==> src/rtl/mult32x32_pkg.sv <==
// Shared widths, issue-FSM state encoding and small helpers for the 32x32 multiplier issue front-end.
package mult32x32_pkg;

    localparam int OPERAND_W = 32;
    localparam int PRODUCT_W = 64;
    localparam int MSW_W     = 16;

    typedef enum logic [1:0] {
        ST_IDLE  = 2'd0,
        ST_START = 2'd1,
        ST_WAIT  = 2'd2,
        ST_HOLD  = 2'd3
    } issue_state_e;

    function automatic logic msw_is_zero(input logic [OPERAND_W-1:0] value);
        return value[OPERAND_W-1 -: MSW_W] == '0;
    endfunction

endpackage

==> src/rtl/mult_issue_fifo.sv <==
// Synchronous operand FIFO; DEPTH must be a power of two so the pointers wrap naturally.
module mult_issue_fifo #(
    parameter int DEPTH = 2,
    parameter int WIDTH = 64
) (
    input  logic                       clk,
    input  logic                       reset,
    input  logic                       push,
    input  logic [WIDTH-1:0]           push_data,
    input  logic                       pop,
    output logic [WIDTH-1:0]           pop_data,
    output logic                       full,
    output logic                       empty,
    output logic [$clog2(DEPTH):0]     count
);

    localparam int PTR_W = $clog2(DEPTH);
    localparam logic [PTR_W:0] DEPTH_C = (PTR_W + 1)'(DEPTH);

    logic [WIDTH-1:0] mem [DEPTH];
    logic [PTR_W-1:0] wr_ptr;
    logic [PTR_W-1:0] rd_ptr;
    logic             do_push;
    logic             do_pop;

    // A full FIFO refuses pushes even when a pop frees a slot in the same cycle.
    assign full     = (count == DEPTH_C);
    assign empty    = (count == '0);
    assign do_push  = push && !full;
    assign do_pop   = pop && !empty;
    assign pop_data = mem[rd_ptr];

    always_ff @(posedge clk or negedge reset) begin
        if (!reset) begin
            wr_ptr <= '0;
            rd_ptr <= '0;
            count  <= '0;
            for (int i = 0; i < DEPTH; i++) begin
                mem[i] <= '0;
            end
        end else begin
            if (do_push) begin
                mem[wr_ptr] <= push_data;
                wr_ptr      <= wr_ptr + 1'b1;
            end
            if (do_pop) begin
                rd_ptr <= rd_ptr + 1'b1;
            end
            case ({do_push, do_pop})
                2'b10:   count <= count + 1'b1;
                2'b01:   count <= count - 1'b1;
                default: count <= count;
            endcase
        end
    end

endmodule

==> src/rtl/mult32x32_fast_issue.sv <==
// Issue front-end for the fast 32x32 multiplier: buffers operands, pulses start, returns products in order.
// Optional MULT_ISSUE_ZERO_SKIP_EN bypasses the multiplier for pairs with a zero operand.
//
//  state    | meaning
//  ---------+-------------------------------------------------------------
//  ST_IDLE  | waiting for a FIFO entry; pops it into mult_a/mult_b
//  ST_START | one-cycle mult_start pulse
//  ST_WAIT  | waiting for busy to rise and then fall (product final)
//  ST_HOLD  | product ready (or zero-skip) but result register occupied
module mult32x32_fast_issue
    import mult32x32_pkg::*;
#(
    parameter int FIFO_DEPTH = 2
) (
    input  logic                   clk,
    input  logic                   reset,
    input  logic                   in_valid,
    output logic                   in_ready,
    input  logic [OPERAND_W-1:0]   in_a,
    input  logic [OPERAND_W-1:0]   in_b,
    output logic                   mult_start,
    output logic [OPERAND_W-1:0]   mult_a,
    output logic [OPERAND_W-1:0]   mult_b,
    output logic                   mult_a_msw_is_0,
    output logic                   mult_b_msw_is_0,
    input  logic                   mult_busy,
    input  logic [PRODUCT_W-1:0]   mult_product,
    output logic                   out_valid,
    input  logic                   out_ready,
    output logic [PRODUCT_W-1:0]   out_product
);

    issue_state_e                    state;
    logic                            seen_busy;
    logic                            skip_zero;
    logic                            fifo_full;
    logic                            fifo_empty;
    logic [$clog2(FIFO_DEPTH):0]     fifo_count;
    logic [2*OPERAND_W-1:0]          head;
    logic [OPERAND_W-1:0]            head_a;
    logic [OPERAND_W-1:0]            head_b;
    logic                            head_valid;
    logic                            head_zero;
    logic                            pop;
    logic                            push;
    logic                            result_free;
    logic                            mult_done;
    logic                            capture;
    logic [PRODUCT_W-1:0]            capture_data;

    mult_issue_fifo #(
        .DEPTH (FIFO_DEPTH),
        .WIDTH (2*OPERAND_W)
    ) u_fifo (
        .clk       (clk),
        .reset     (reset),
        .push      (push),
        .push_data ({in_a, in_b}),
        .pop       (pop),
        .pop_data  (head),
        .full      (fifo_full),
        .empty     (fifo_empty),
        .count     (fifo_count)
    );

    assign in_ready    = !fifo_full;
    assign push        = in_valid && in_ready;
    assign head_a      = head[2*OPERAND_W-1:OPERAND_W];
    assign head_b      = head[OPERAND_W-1:0];
    assign head_valid  = !fifo_empty && (fifo_count != '0);
    assign pop         = (state == ST_IDLE) && head_valid;
    assign result_free = !out_valid || out_ready;
    assign mult_done   = seen_busy && !mult_busy;

`ifdef MULT_ISSUE_ZERO_SKIP_EN
    assign head_zero = (head_a == '0) || (head_b == '0);
`else
    assign head_zero = 1'b0;
`endif

    assign capture = ((state == ST_WAIT) && mult_done && result_free) ||
                     ((state == ST_HOLD) && result_free);
    assign capture_data = skip_zero ? '0 : mult_product;

    assign mult_start      = (state == ST_START);
    assign mult_a_msw_is_0 = msw_is_zero(mult_a);
    assign mult_b_msw_is_0 = msw_is_zero(mult_b);

    always_ff @(posedge clk or negedge reset) begin
        if (!reset) begin
            state     <= ST_IDLE;
            mult_a    <= '0;
            mult_b    <= '0;
            seen_busy <= 1'b0;
            skip_zero <= 1'b0;
        end else begin
            case (state)
                ST_IDLE: begin
                    if (pop) begin
                        mult_a    <= head_a;
                        mult_b    <= head_b;
                        skip_zero <= head_zero;
                        state     <= head_zero ? ST_HOLD : ST_START;
                    end
                end
                ST_START: begin
                    seen_busy <= 1'b0;
                    state     <= ST_WAIT;
                end
                ST_WAIT: begin
                    if (mult_busy) begin
                        seen_busy <= 1'b1;
                    end
                    // Busy falling after it was seen high marks the product register final.
                    if (mult_done) begin
                        seen_busy <= 1'b0;
                        state     <= result_free ? ST_IDLE : ST_HOLD;
                    end
                end
                ST_HOLD: begin
                    if (result_free) begin
                        skip_zero <= 1'b0;
                        state     <= ST_IDLE;
                    end
                end
                default: state <= ST_IDLE;
            endcase
        end
    end

    always_ff @(posedge clk or negedge reset) begin
        if (!reset) begin
            out_valid   <= 1'b0;
            out_product <= '0;
        end else if (capture) begin
            out_valid   <= 1'b1;
            out_product <= capture_data;
        end else if (out_ready) begin
            out_valid   <= 1'b0;
        end
    end

endmodule
==> config.mk <==
export PLATFORM = ihp-sg13g2
export DESIGN_NAME = mult32x32_fast_issue
export DESIGN_NICKNAME = d
export VERILOG_FILES = /design/src/rtl/mult32x32_pkg.sv /design/src/rtl/mult_issue_fifo.sv /design/src/rtl/mult32x32_fast_issue.sv
export SDC_FILE = /design/constraint.sdc
export NUM_CORES = 1
export LEC_CHECK = 0
export BUFFER_PORTS_ARGS = -buffer_cell sg13g2_buf_2
export CELL_PAD_IN_SITES_DETAIL_PLACEMENT = 1
export CELL_PAD_IN_SITES_GLOBAL_PLACEMENT = 1
export CORE_MARGIN = 18
export CORE_UTILIZATION = 40
export CTS_CLUSTER_DIAMETER = 120
export CTS_CLUSTER_SIZE = 8
export DETAILED_ROUTE_END_ITERATION = 10
export PLACE_DENSITY = 0.69
export SYNTH_ARGS = -nofsm -noshare
export SYNTH_HDL_FRONTEND = slang
export SYNTH_HIERARCHICAL = 1
export SYNTH_SLANG_ARGS = --single-unit
==> constraint.sdc <==
create_clock -name clk -period 2.75 [get_ports clk]
set_input_delay 0.55 -clock clk [delete_from_list [all_inputs] [get_ports clk]]
set_output_delay 0.55 -clock clk [all_outputs]
set_load 0.05 [all_outputs]
==> impl_metrics.py, run 1 <==
metrics = {
    "route": {
        "drt-vias-per-instance": 6.149,
        "antenna_left": 0,
        "drc": 0,
        "wl_per_cell_um": 37.48,
        "num_vias": 6469,
        "drt_iter0_markers": 140,
        "drtPass1Iterations": 4,
        "wl_mm": 39.43,
    },
    "critical_path": {
        "cp.required_ns": 2.93,
        "crit_arrival_ns": 2.03,
        "start_kind": "flip-flop",
        "r2r_slack_ns": 0.91,
        "cp-end-kind": "flip-flop",
        "r2r_cells": 7,
        "r2r-start": "u_fifo/count[0]",
        "r2r-end": "u_fifo/mem[15]",
        "critPathKind": "reg -> reg",
        "crit_fanout": 8,
    },
    "cells_and_area": {
        "num-fill-cells": 2824,
        "multi_input_area_um2": 6251,
        "seq_area_um2": 12930,
        "area.growth.synth_to_final_pct": 23.24,
        "layout-drive-gt1-share_pct": 31.27,
        "antenna_cells": 0,
        "nets": 1180,
        "fin_cells": 1052,
    },
    "clock_network": {
        "postCtsResizedCells": 0,
        "numCtsBuffers": 42,
        "cts_hold_buffers": 0,
        "post-cts-setup-buffers": 0,
        "clk_latency_ns": 0.31,
        "path_clk_slew_ns": 0.02,
        "clkSinkCount": 264,
        "cts_root_buf": "buf_8",
        "cts_tree": "done",
        "cts.path.max_buffers": 3,
        "cts_max_level": 3,
    },
    "sta": {
        "maxSlewHeadroom_pct": 84.12,
        "skew_ns": 0.01049,
        "worstMarginPinSlew_ns": 0.3981,
        "holdWs_ns": 0.3136,
        "drv_fanout": 0,
        "drv_slew": 0,
        "rsz0062_at_grt": "false",
        "timing.final.ws_setup_ns": 0.9084,
        "setup_violations": 0,
        "hold_viol_final": 0,
        "min_period_ns": 1.842,
        "fin_tns_setup_ns": 0,
        "fmax_ghz": 0.5430,
        "fin_crit_sh_pct": 66.97,
    },
    "floorplanning": {
        "core_um2": 48720,
        "dieArea_um2": 66920,
        "die_x_um": 258.7,
        "row_count": 58,
        "io_pins": 266,
        "tapCellCount": 0,
        "initial_core_util_pct": 40.71,
        "die_height_um": 258.7,
    },
    "worst_hold_path": {
        "hold_depth": 1,
        "min-delay-start": "out_product[30]",
        "hold_path_end": "out_product[30]",
        "hold_path.class": "reg -> reg",
    },
    "global_route": {
        "antenna_found_initial": 0,
        "grt_pass1_vias": 7721,
        "grt_pass1_wl_mm": 58.20,
        "grt_overflow": 0,
        "grt.total_usage_pct": 7.620,
        "grt_start_max_net_pins": 9,
        "grt_use_metal3_pct": 14.11,
        "use_metal4_pct": 0,
        "grt.busiest_layer": "Metal2",
        "grt.metal2_usage_pct": 16.55,
    },
    "placed_design": {
        "placement.io_buffers": 265,
        "place_congestion": 0.5384,
        "dp_cells": 1003,
        "dpl_worst_slack_ns": 0.6473,
        "dp_hpwl_mm": 30.91,
    },
    "job": {
        "maxCapViolations": 0,
    },
    "pwr": {
        "power.leakage_nw": 1640,
        "powerDensity_nw_per_um2": 724.7,
        "peakVddDrop_v": 0.004311,
    },
    "logic_synthesis": {
        "ys_seq_area_share_pct": 65.20,
        "syn_nets": 804,
        "synthDistinctLibCells": 24,
        "postSynthCellCount": 671,
        "yosysWarningCount": 4,
        "synth_seq_cells": 264,
        "syn_avg_cell_area_um2": 29.56,
        "synth_area_um2": 19840,
    },
    "run_status": {
        "status": "completed",
    },
}
## worst max-delay path by stage
stage | startpoint | end
6_report | u_fifo/count[0] | u_fifo/mem[15]
5_1_grt | u_fifo/count[0] | u_fifo/mem[14]
4_1_cts | u_fifo/count[0] | u_fifo/mem[16]
3_5_place_dp | in_valid | u_fifo/mem[16]
3_3_place_gp | in_valid | u_fifo/mem[12]
2_1_floorplan | in_valid | u_fifo/mem[100]
## final cells by class
class / instances / area share [%]
Timing Repair Buffer: 368 / 13.06
Multi-Input combinational cell: 363 / 25.57
Clock buffer: 49 / 8.290
Sequential cell: 264 / 52.90
Inverter: 8 / 0.1781
## per-layer routing
layer,routed length [um],share of wire [%]
Metal5,0,0
Metal4,14,0.036
Metal3,20420,52
Metal2,19000,48
## stage by stage
stage	instance area, um2	power (mW)	utilization, %
final	24450	17.72	50.18
after global routing	24450	18.45	50.18
after CTS	24450	17.86	50.18
after detailed placement	22420	14.33	46.02
after global placement	22420	14.26	46.02
after floorplan	19840	12.81	-
## cells by family after synthesis
| family | synth area share [%] |
|---|---|
| xor gates and xnor gates | 0.07317 |
| muxes | 29.36 |
| AOI/OAI and AO/OA | 0.5578 |
| and+or+nand+nor | 1.518 |
| buffers and inverters | 3.293 |
| DFF | 65.20 |
## registers in the layout, summed over array words and instances (netlist names)
name	cells
u_fifo/mem	128
mult_a	32
out_valid	1
state	2
seen_busy	1
u_fifo/rd_ptr	1
out_product	64
u_fifo/wr_ptr	1
u_fifo/count	2
mult_b	32
## where the power goes
group / internal (mW) / switching (mW)
Sequential: 7.91 / 0.714
Combinational: 2.63 / 2.98
Clock: 2.34 / 1.14
Total: 12.9 / 4.83
## Yosys cell counts
master / count / area (um2)
a21o_1: 1 / 12.70
a21oi_1: 3 / 27.22
a221oi_1: 1 / 14.52
a22oi_1: 1 / 10.85
and2_1: 1 / 9.072
and4_1: 2 / 29.03
buf_1: 2 / 14.52
buf_2: 13 / 117.9
buf_4: 2 / 29.03
buf_8: 19 / 448.2
dfrbpq_1: 264 / 12930
inv_1: 8 / 43.55
mux2_1: 321 / 5824
nand2_1: 2 / 14.52
nand2b_1: 4 / 36.29
nand3_1: 1 / 9.072
nor2_1: 6 / 43.55
nor2b_1: 2 / 18.14
nor2b_2: 1 / 12.70
nor3_1: 1 / 9.072
nor3_2: 2 / 32.66
nor4_1: 8 / 87.09
o21ai_1: 5 / 45.36
xnor2_1: 1 / 14.52
## critical path: stages, from the launching register on
cell,delay (ns)
dfrbpq_1,0.27
nor2b_2,0.12
nor2b_1,0.18
inv_1,0.13
nor3_2,0.36
buf_4,0.24
buf_1,0.21
mux2_1,0.21
## cells in the final DEF (no fill, tap or decap), types with 3 or more instances in the layout
| master | netlist | layout |
|---|---|---|
| a21oi_1 | 3 | 3 |
| buf_1 | 2 | 91 |
| buf_16 | 0 | 40 |
| buf_2 | 13 | 275 |
| buf_8 | 19 | 10 |
| dfrbpq_1 | 264 | 264 |
| inv_1 | 8 | 8 |
| mux2_1 | 321 | 321 |
| nand2b_1 | 4 | 4 |
| nor2_1 | 6 | 6 |
| nor4_1 | 8 | 8 |
| o21ai_1 | 5 | 5 |
(Power assumes the default switching activity.)
==> inputs of run 2 (changes only) <==
Clock period 2.75 ns to 1.71 ns, I/O delays scaled along.
==> impl_metrics.py, run 2 (synthesis results as in run 1) <==
metrics = {
    "sta": {
        "fmax_ghz": 0.6715,
        "fin_tns_setup_ns": 0,
        "drv_slew": 0,
        "min_period_ns": 1.489,
        "holdWs_ns": 0.2315,
        "setup_violations": 0,
        "worstMarginPinSlew_ns": 0.2853,
        "rsz0062_at_grt": "false",
        "fin_crit_sh_pct": 87.08,
        "hold_viol_final": 0,
        "timing.final.ws_setup_ns": 0.2209,
        "maxSlewHeadroom_pct": 88.62,
        "drv_fanout": 0,
        "skew_ns": 0.009350,
    },
    "floorplanning": {
        "tapCellCount": 0,
        "core_um2": 48720,
        "dieArea_um2": 66920,
        "die_height_um": 258.7,
        "initial_core_util_pct": 40.71,
        "die_x_um": 258.7,
        "io_pins": 266,
        "row_count": 58,
    },
    "cells_and_area": {
        "seq_area_um2": 12930,
        "largest_register_ffs": 128,
        "layout_common_cells": "mux2_1 (321), buf_2 (300), dfrbpq_1 (264)",
        "multi_input_area_um2": 6251,
        "largest-register": "u_fifo/mem",
        "num-fill-cells": 2810,
        "area.growth.synth_to_final_pct": 24.69,
        "antenna_cells": 0,
        "final_core_util_pct": 50.76,
        "final_common_cell": "mux2_1",
        "reg_top3": "u_fifo/mem x128, out_product x64",
        "nets": 1188,
        "layout-drive-gt1-share_pct": 34.72,
    },
    "route": {
        "antenna_left": 0,
        "num_vias": 6426,
        "drt-vias-per-instance": 6.062,
        "drtPass1Iterations": 4,
        "drc": 0,
        "wl_mm": 39.23,
        "drt_iter0_markers": 166,
        "wl_per_cell_um": 37.01,
    },
    "pwr": {
        "powerDensity_nw_per_um2": 1157,
        "p_clk_share_pct": 19.5,
        "pwr-share-comb_pct": 32.0,
        "power.leakage_nw": 1633,
        "peakVddDrop_v": 0.01416,
        "intPower_mw": 20.88,
        "switching_power_mw": 7.738,
        "power.total_mw": 28.62,
        "swShare_pct": 27.03,
        "pwr-share-seq_pct": 48.5,
    },
    "critical_path": {
        "crit_path_max_incr_delay_ns": 0.26,
        "start_kind": "flip-flop",
        "crit_family": "buffers and inverters",
        "cp.depth": 10,
        "cp.required_ns": 1.87,
        "critPathKind": "reg -> reg",
        "r2r_slack_ns": 0.22,
        "crit_arrival_ns": 1.65,
        "cp-end-kind": "flip-flop",
        "crit_fanout": 8,
        "r2r_cells": 10,
        "r2r-start": "u_fifo/count[0]",
        "r2r-end": "u_fifo/count[1]",
        "critPathSlowestCell": "dfrbpq_1",
        "critPathBufInv": 4,
        "crit_chain": "nor2_1, nor3_1, nand2b_1, inv_1, buf_8, buf_2, buf_2, nand2b_1, nand3_1, o21ai_1",
    },
    "worst_hold_path": {
        "hold_path.class": "in -> reg",
        "hold_path_end": "out_product[61]",
        "min-delay-start": "mult_product[61]",
        "hold_depth": 2,
    },
    "placed_design": {
        "dpl_worst_slack_ns": 0.04630,
        "placement.io_buffers": 265,
        "place_congestion": 0.5471,
        "dp_hpwl_mm": 31.06,
    },
    "global_route": {
        "grt.total_usage_pct": 7.504,
        "antenna_found_initial": 0,
        "grt_pass1_vias": 7606,
        "grt_overflow": 0,
        "grt_start_max_net_pins": 9,
        "grt_pass1_wl_mm": 57.55,
    },
    "clock_network": {
        "clkSinkCount": 264,
        "clk_latency_ns": 0.30,
        "numCtsBuffers": 42,
        "path_clk_slew_ns": 0.03,
        "post-cts-setup-buffers": 0,
        "cts_tree": "done",
        "cts.path.max_buffers": 3,
        "cts_hold_buffers": 0,
        "cts_max_level": 3,
        "cts_root_buf": "buf_8",
    },
    "run_status": {
        "status": "completed",
    },
    "job": {
        "maxCapViolations": 0,
    },
}
## run 2: cell type report
cell class / count / share of cell area (%)
inverters: 8 / 0.1761
multi-input cells: 363 / 25.27
clock buffers: 49 / 8.194
repair buffers: 376 / 14.07
flip-flops and latches: 264 / 52.29
## run 2: worst register-to-register path, stage by stage (launching register included)
cell      delay [ns]
dfrbpq_1        0.26
nor2_1          0.08
nor3_1          0.09
nand2b_1        0.09
inv_1           0.16
buf_8           0.12
buf_2           0.15
buf_2           0.17
nand2b_1        0.09
nand3_1         0.09
o21ai_1         0.05
## run 2: worst max path at each step
stage	start	endpoint	slack [ns]
after floorplan	in_valid	u_fifo/mem[100]	0.50
after global placement	in_valid	u_fifo/mem[60]	0.16
after detailed placement	u_fifo/count[0]	u_fifo/count[1]	0.05
after CTS	u_fifo/count[0]	u_fifo/count[1]	0.03
after global routing	mult_a[27]	mult_a_msw_is_0	0.07
final	u_fifo/count[0]	u_fifo/count[1]	0.22
## run 2: repair_timing
item,4_1_cts,5_1_grt
hold endpoints to repair,0,0
endpoints found under the setup margin,0,10
resized for setup,0,1
## run 2: metrics by stage
stage / cells / cell area (um2)
2_1_floorplan: 671 / 19840
3_3_place_gp: 1010 / 22700
3_5_place_dp: 1011 / 22710
4_1_cts: 1060 / 24730
5_1_grt: 1060 / 24730
6_report: 1060 / 24730
## run 2: power groups by stage
stage / Combinational, mW / Sequential, mW / Clock (mW)
finish: 9.16 / 13.9 / 5.57
global route: 9.73 / 14.2 / 5.87
CTS: 9.28 / 13.9 / 5.64
detailed placement: 9.25 / 14.0 / 0
global placement: 9.16 / 13.9 / 0
floorplan: 4.57 / 16.0 / 0
## run 2: layer usage
layer	vias to the layer above	track usage (%)	part of all wire, %	wire length, um
Metal5	-	0	0	0
Metal4	0	0	0.14	54
Metal3	8	13.98	52	20300
Metal2	3007	16.18	48	18880
Metal1	3411	-	-	-
==> inputs of run 3 (changes only) <==
Settings changed: CORE_ASPECT_RATIO set to 2.
==> impl_metrics.py, run 3 (synthesis results as in run 1) <==
metrics = {
    "placed_design": {
        "placed_area_um2": 22770,
        "dp_hpwl_mm": 31.56,
        "dpl_worst_slack_ns": 0.1458,
        "place_congestion": 0.5283,
        "placement.io_buffers": 265,
    },
    "sta": {
        "rsz0062_at_grt": "false",
        "fin_tns_setup_ns": 0,
        "setup_violations": 0,
        "fmax_ghz": 0.6450,
        "worstMarginPinSlew_ns": 0.3544,
        "skew_ns": 0.009141,
        "drv_fanout": 0,
        "drv_slew": 0,
        "fin_crit_sh_pct": 90.66,
        "timing.final.ws_setup_ns": 0.1597,
        "hold_viol_final": 0,
        "maxSlewHeadroom_pct": 85.87,
        "min_period_ns": 1.550,
    },
    "critical_path": {
        "crit_family": "simple AND/OR/NAND/NOR gates",
        "crit_chain": "nor4_1, and4_1, buf_2",
        "cp.required_ns": 1.37,
        "crit_arrival_ns": 1.21,
        "critPathKind": "reg -> out",
        "critPathSlowestCell": "nor4_1",
        "critPathBufInv": 1,
        "crit_fanout": 3,
        "crit_path_max_incr_delay_ns": 0.33,
        "cp-end-kind": "primary output",
        "start_kind": "flip-flop",
    },
    "pwr": {
        "peakVddDrop_v": 0.008379,
        "power.leakage_nw": 1644,
        "power.total_mw": 29.13,
        "powerDensity_nw_per_um2": 1165,
    },
    "cells_and_area": {
        "layout-drive-gt1-share_pct": 33.55,
        "antenna_cells": 0,
        "largest-register": "u_fifo/mem",
        "area.growth.synth_to_final_pct": 25.99,
        "nets": 1195,
        "num-fill-cells": 2897,
        "final_common_cell": "mux2_1",
        "layout_common_cells": "mux2_1 (321), buf_2 (290), dfrbpq_1 (264)",
        "final_core_util_pct": 50.75,
        "fin_area_um2": 24990,
        "reg_top3": "u_fifo/mem x128, out_product x64",
        "largest_register_ffs": 128,
    },
    "global_route": {
        "antenna_found_initial": 0,
        "grt_overflow": 0,
        "grt.total_usage_pct": 7.704,
        "grt_pass1_vias": 7452,
        "grt_pass1_wl_mm": 58.42,
        "grt_start_max_net_pins": 9,
    },
    "floorplanning": {
        "tapCellCount": 0,
        "die_height_um": 350.9,
        "die_x_um": 193.5,
        "dieArea_um2": 67890,
        "io_pins": 266,
        "initial_core_util_pct": 40.28,
        "core_um2": 49240,
        "row_count": 83,
    },
    "job": {
        "maxCapViolations": 0,
    },
    "worst_hold_path": {
        "hold_path.class": "in -> reg",
    },
    "route": {
        "drc": 0,
        "wl_mm": 39.98,
        "wl_per_cell_um": 37.47,
        "drt-vias-per-instance": 6.060,
        "antenna_left": 0,
        "drt_iter0_markers": 255,
        "drtPass1Iterations": 4,
        "num_vias": 6466,
    },
    "clock_network": {
        "path_clk_slew_ns": 0.02,
        "cts_hold_buffers": 0,
        "cts_tree": "done",
        "clkSinkCount": 264,
        "post-cts-setup-buffers": 0,
        "numCtsBuffers": 42,
        "cts_root_buf": "buf_16",
        "postCtsResizedCells": 0,
        "cts.path.max_buffers": 3,
        "cts_max_level": 3,
        "clk_latency_ns": 0.27,
    },
    "run_status": {
        "status": "completed",
    },
}
==> run 3: metrics by stage <==
stage | hold slack (ns) | cells
after floorplan | 0.2978 | 671
final | 0.2636 | 1067
after global routing | 0.2138 | 1067
after global placement | 0.3071 | 1018
after CTS | 0.2199 | 1067
after detailed placement | 0.3089 | 1018
==> run 3: where the power goes <==
group / total (mW) / switching, mW / internal [mW]
registers: 13.9 / 1.14 / 12.7
clock network: 6.07 / 1.91 / 4.16
logic: 9.19 / 4.79 / 4.40
total: 29.1 / 7.84 / 21.3
==> run 3: layer usage <==
metal / share of wire [%] / vias up / GRT usage, % / wire length (um)
Metal5: 0 / - / 0 / 0
Metal4: 0.31 / 0 / 0.05125 / 125
Metal3: 45 / 21 / 12.06 / 17830
Metal2: 55 / 3006 / 19.36 / 22020
Metal1: - / 3439 / - / -
==> run 3: worst paths after layout <==
| kind | start | endpoint | slack, ns | cells after the start |
|---|---|---|---|---|
| max in group asynchronous | reset | out_product[18] | 0.81 | 3 |
| setup reg to reg | u_fifo/count[0] | u_fifo/mem[19] | 0.20 | 7 |
| setup / recovery | mult_b[30] | mult_b_msw_is_0 | 0.16 | 3 |
| hold / removal | mult_product[43] | out_product[43] | 0.26 | 2 |
| min in group asynchronous | reset | mult_a[27] | 0.52 | 2 |
| hold reg to reg | mult_b[3] | mult_b[3] | 0.31 | 1 |
==> run 3: final cells by class <==
class / count / area, um2 / share of cell area (%)
Clock buffer: 49 / 2223 / 8.893
Timing Repair Buffer: 383 / 3544 / 14.18
Multi-Input combinational cell: 363 / 6251 / 25.01
Sequential cell: 264 / 12930 / 51.75
Inverter: 8 / 43.55 / 0.1742
==> run 3: worst register-to-register path, delay by kind of cell (launching register included) <==
| family | cells | stage delay, ns |
|---|---|---|
| buffers and inverters | 3 | 0.46 |
| DFF | 1 | 0.26 |
| muxes | 1 | 0.21 |
| and+or+nand+nor | 3 | 0.46 |
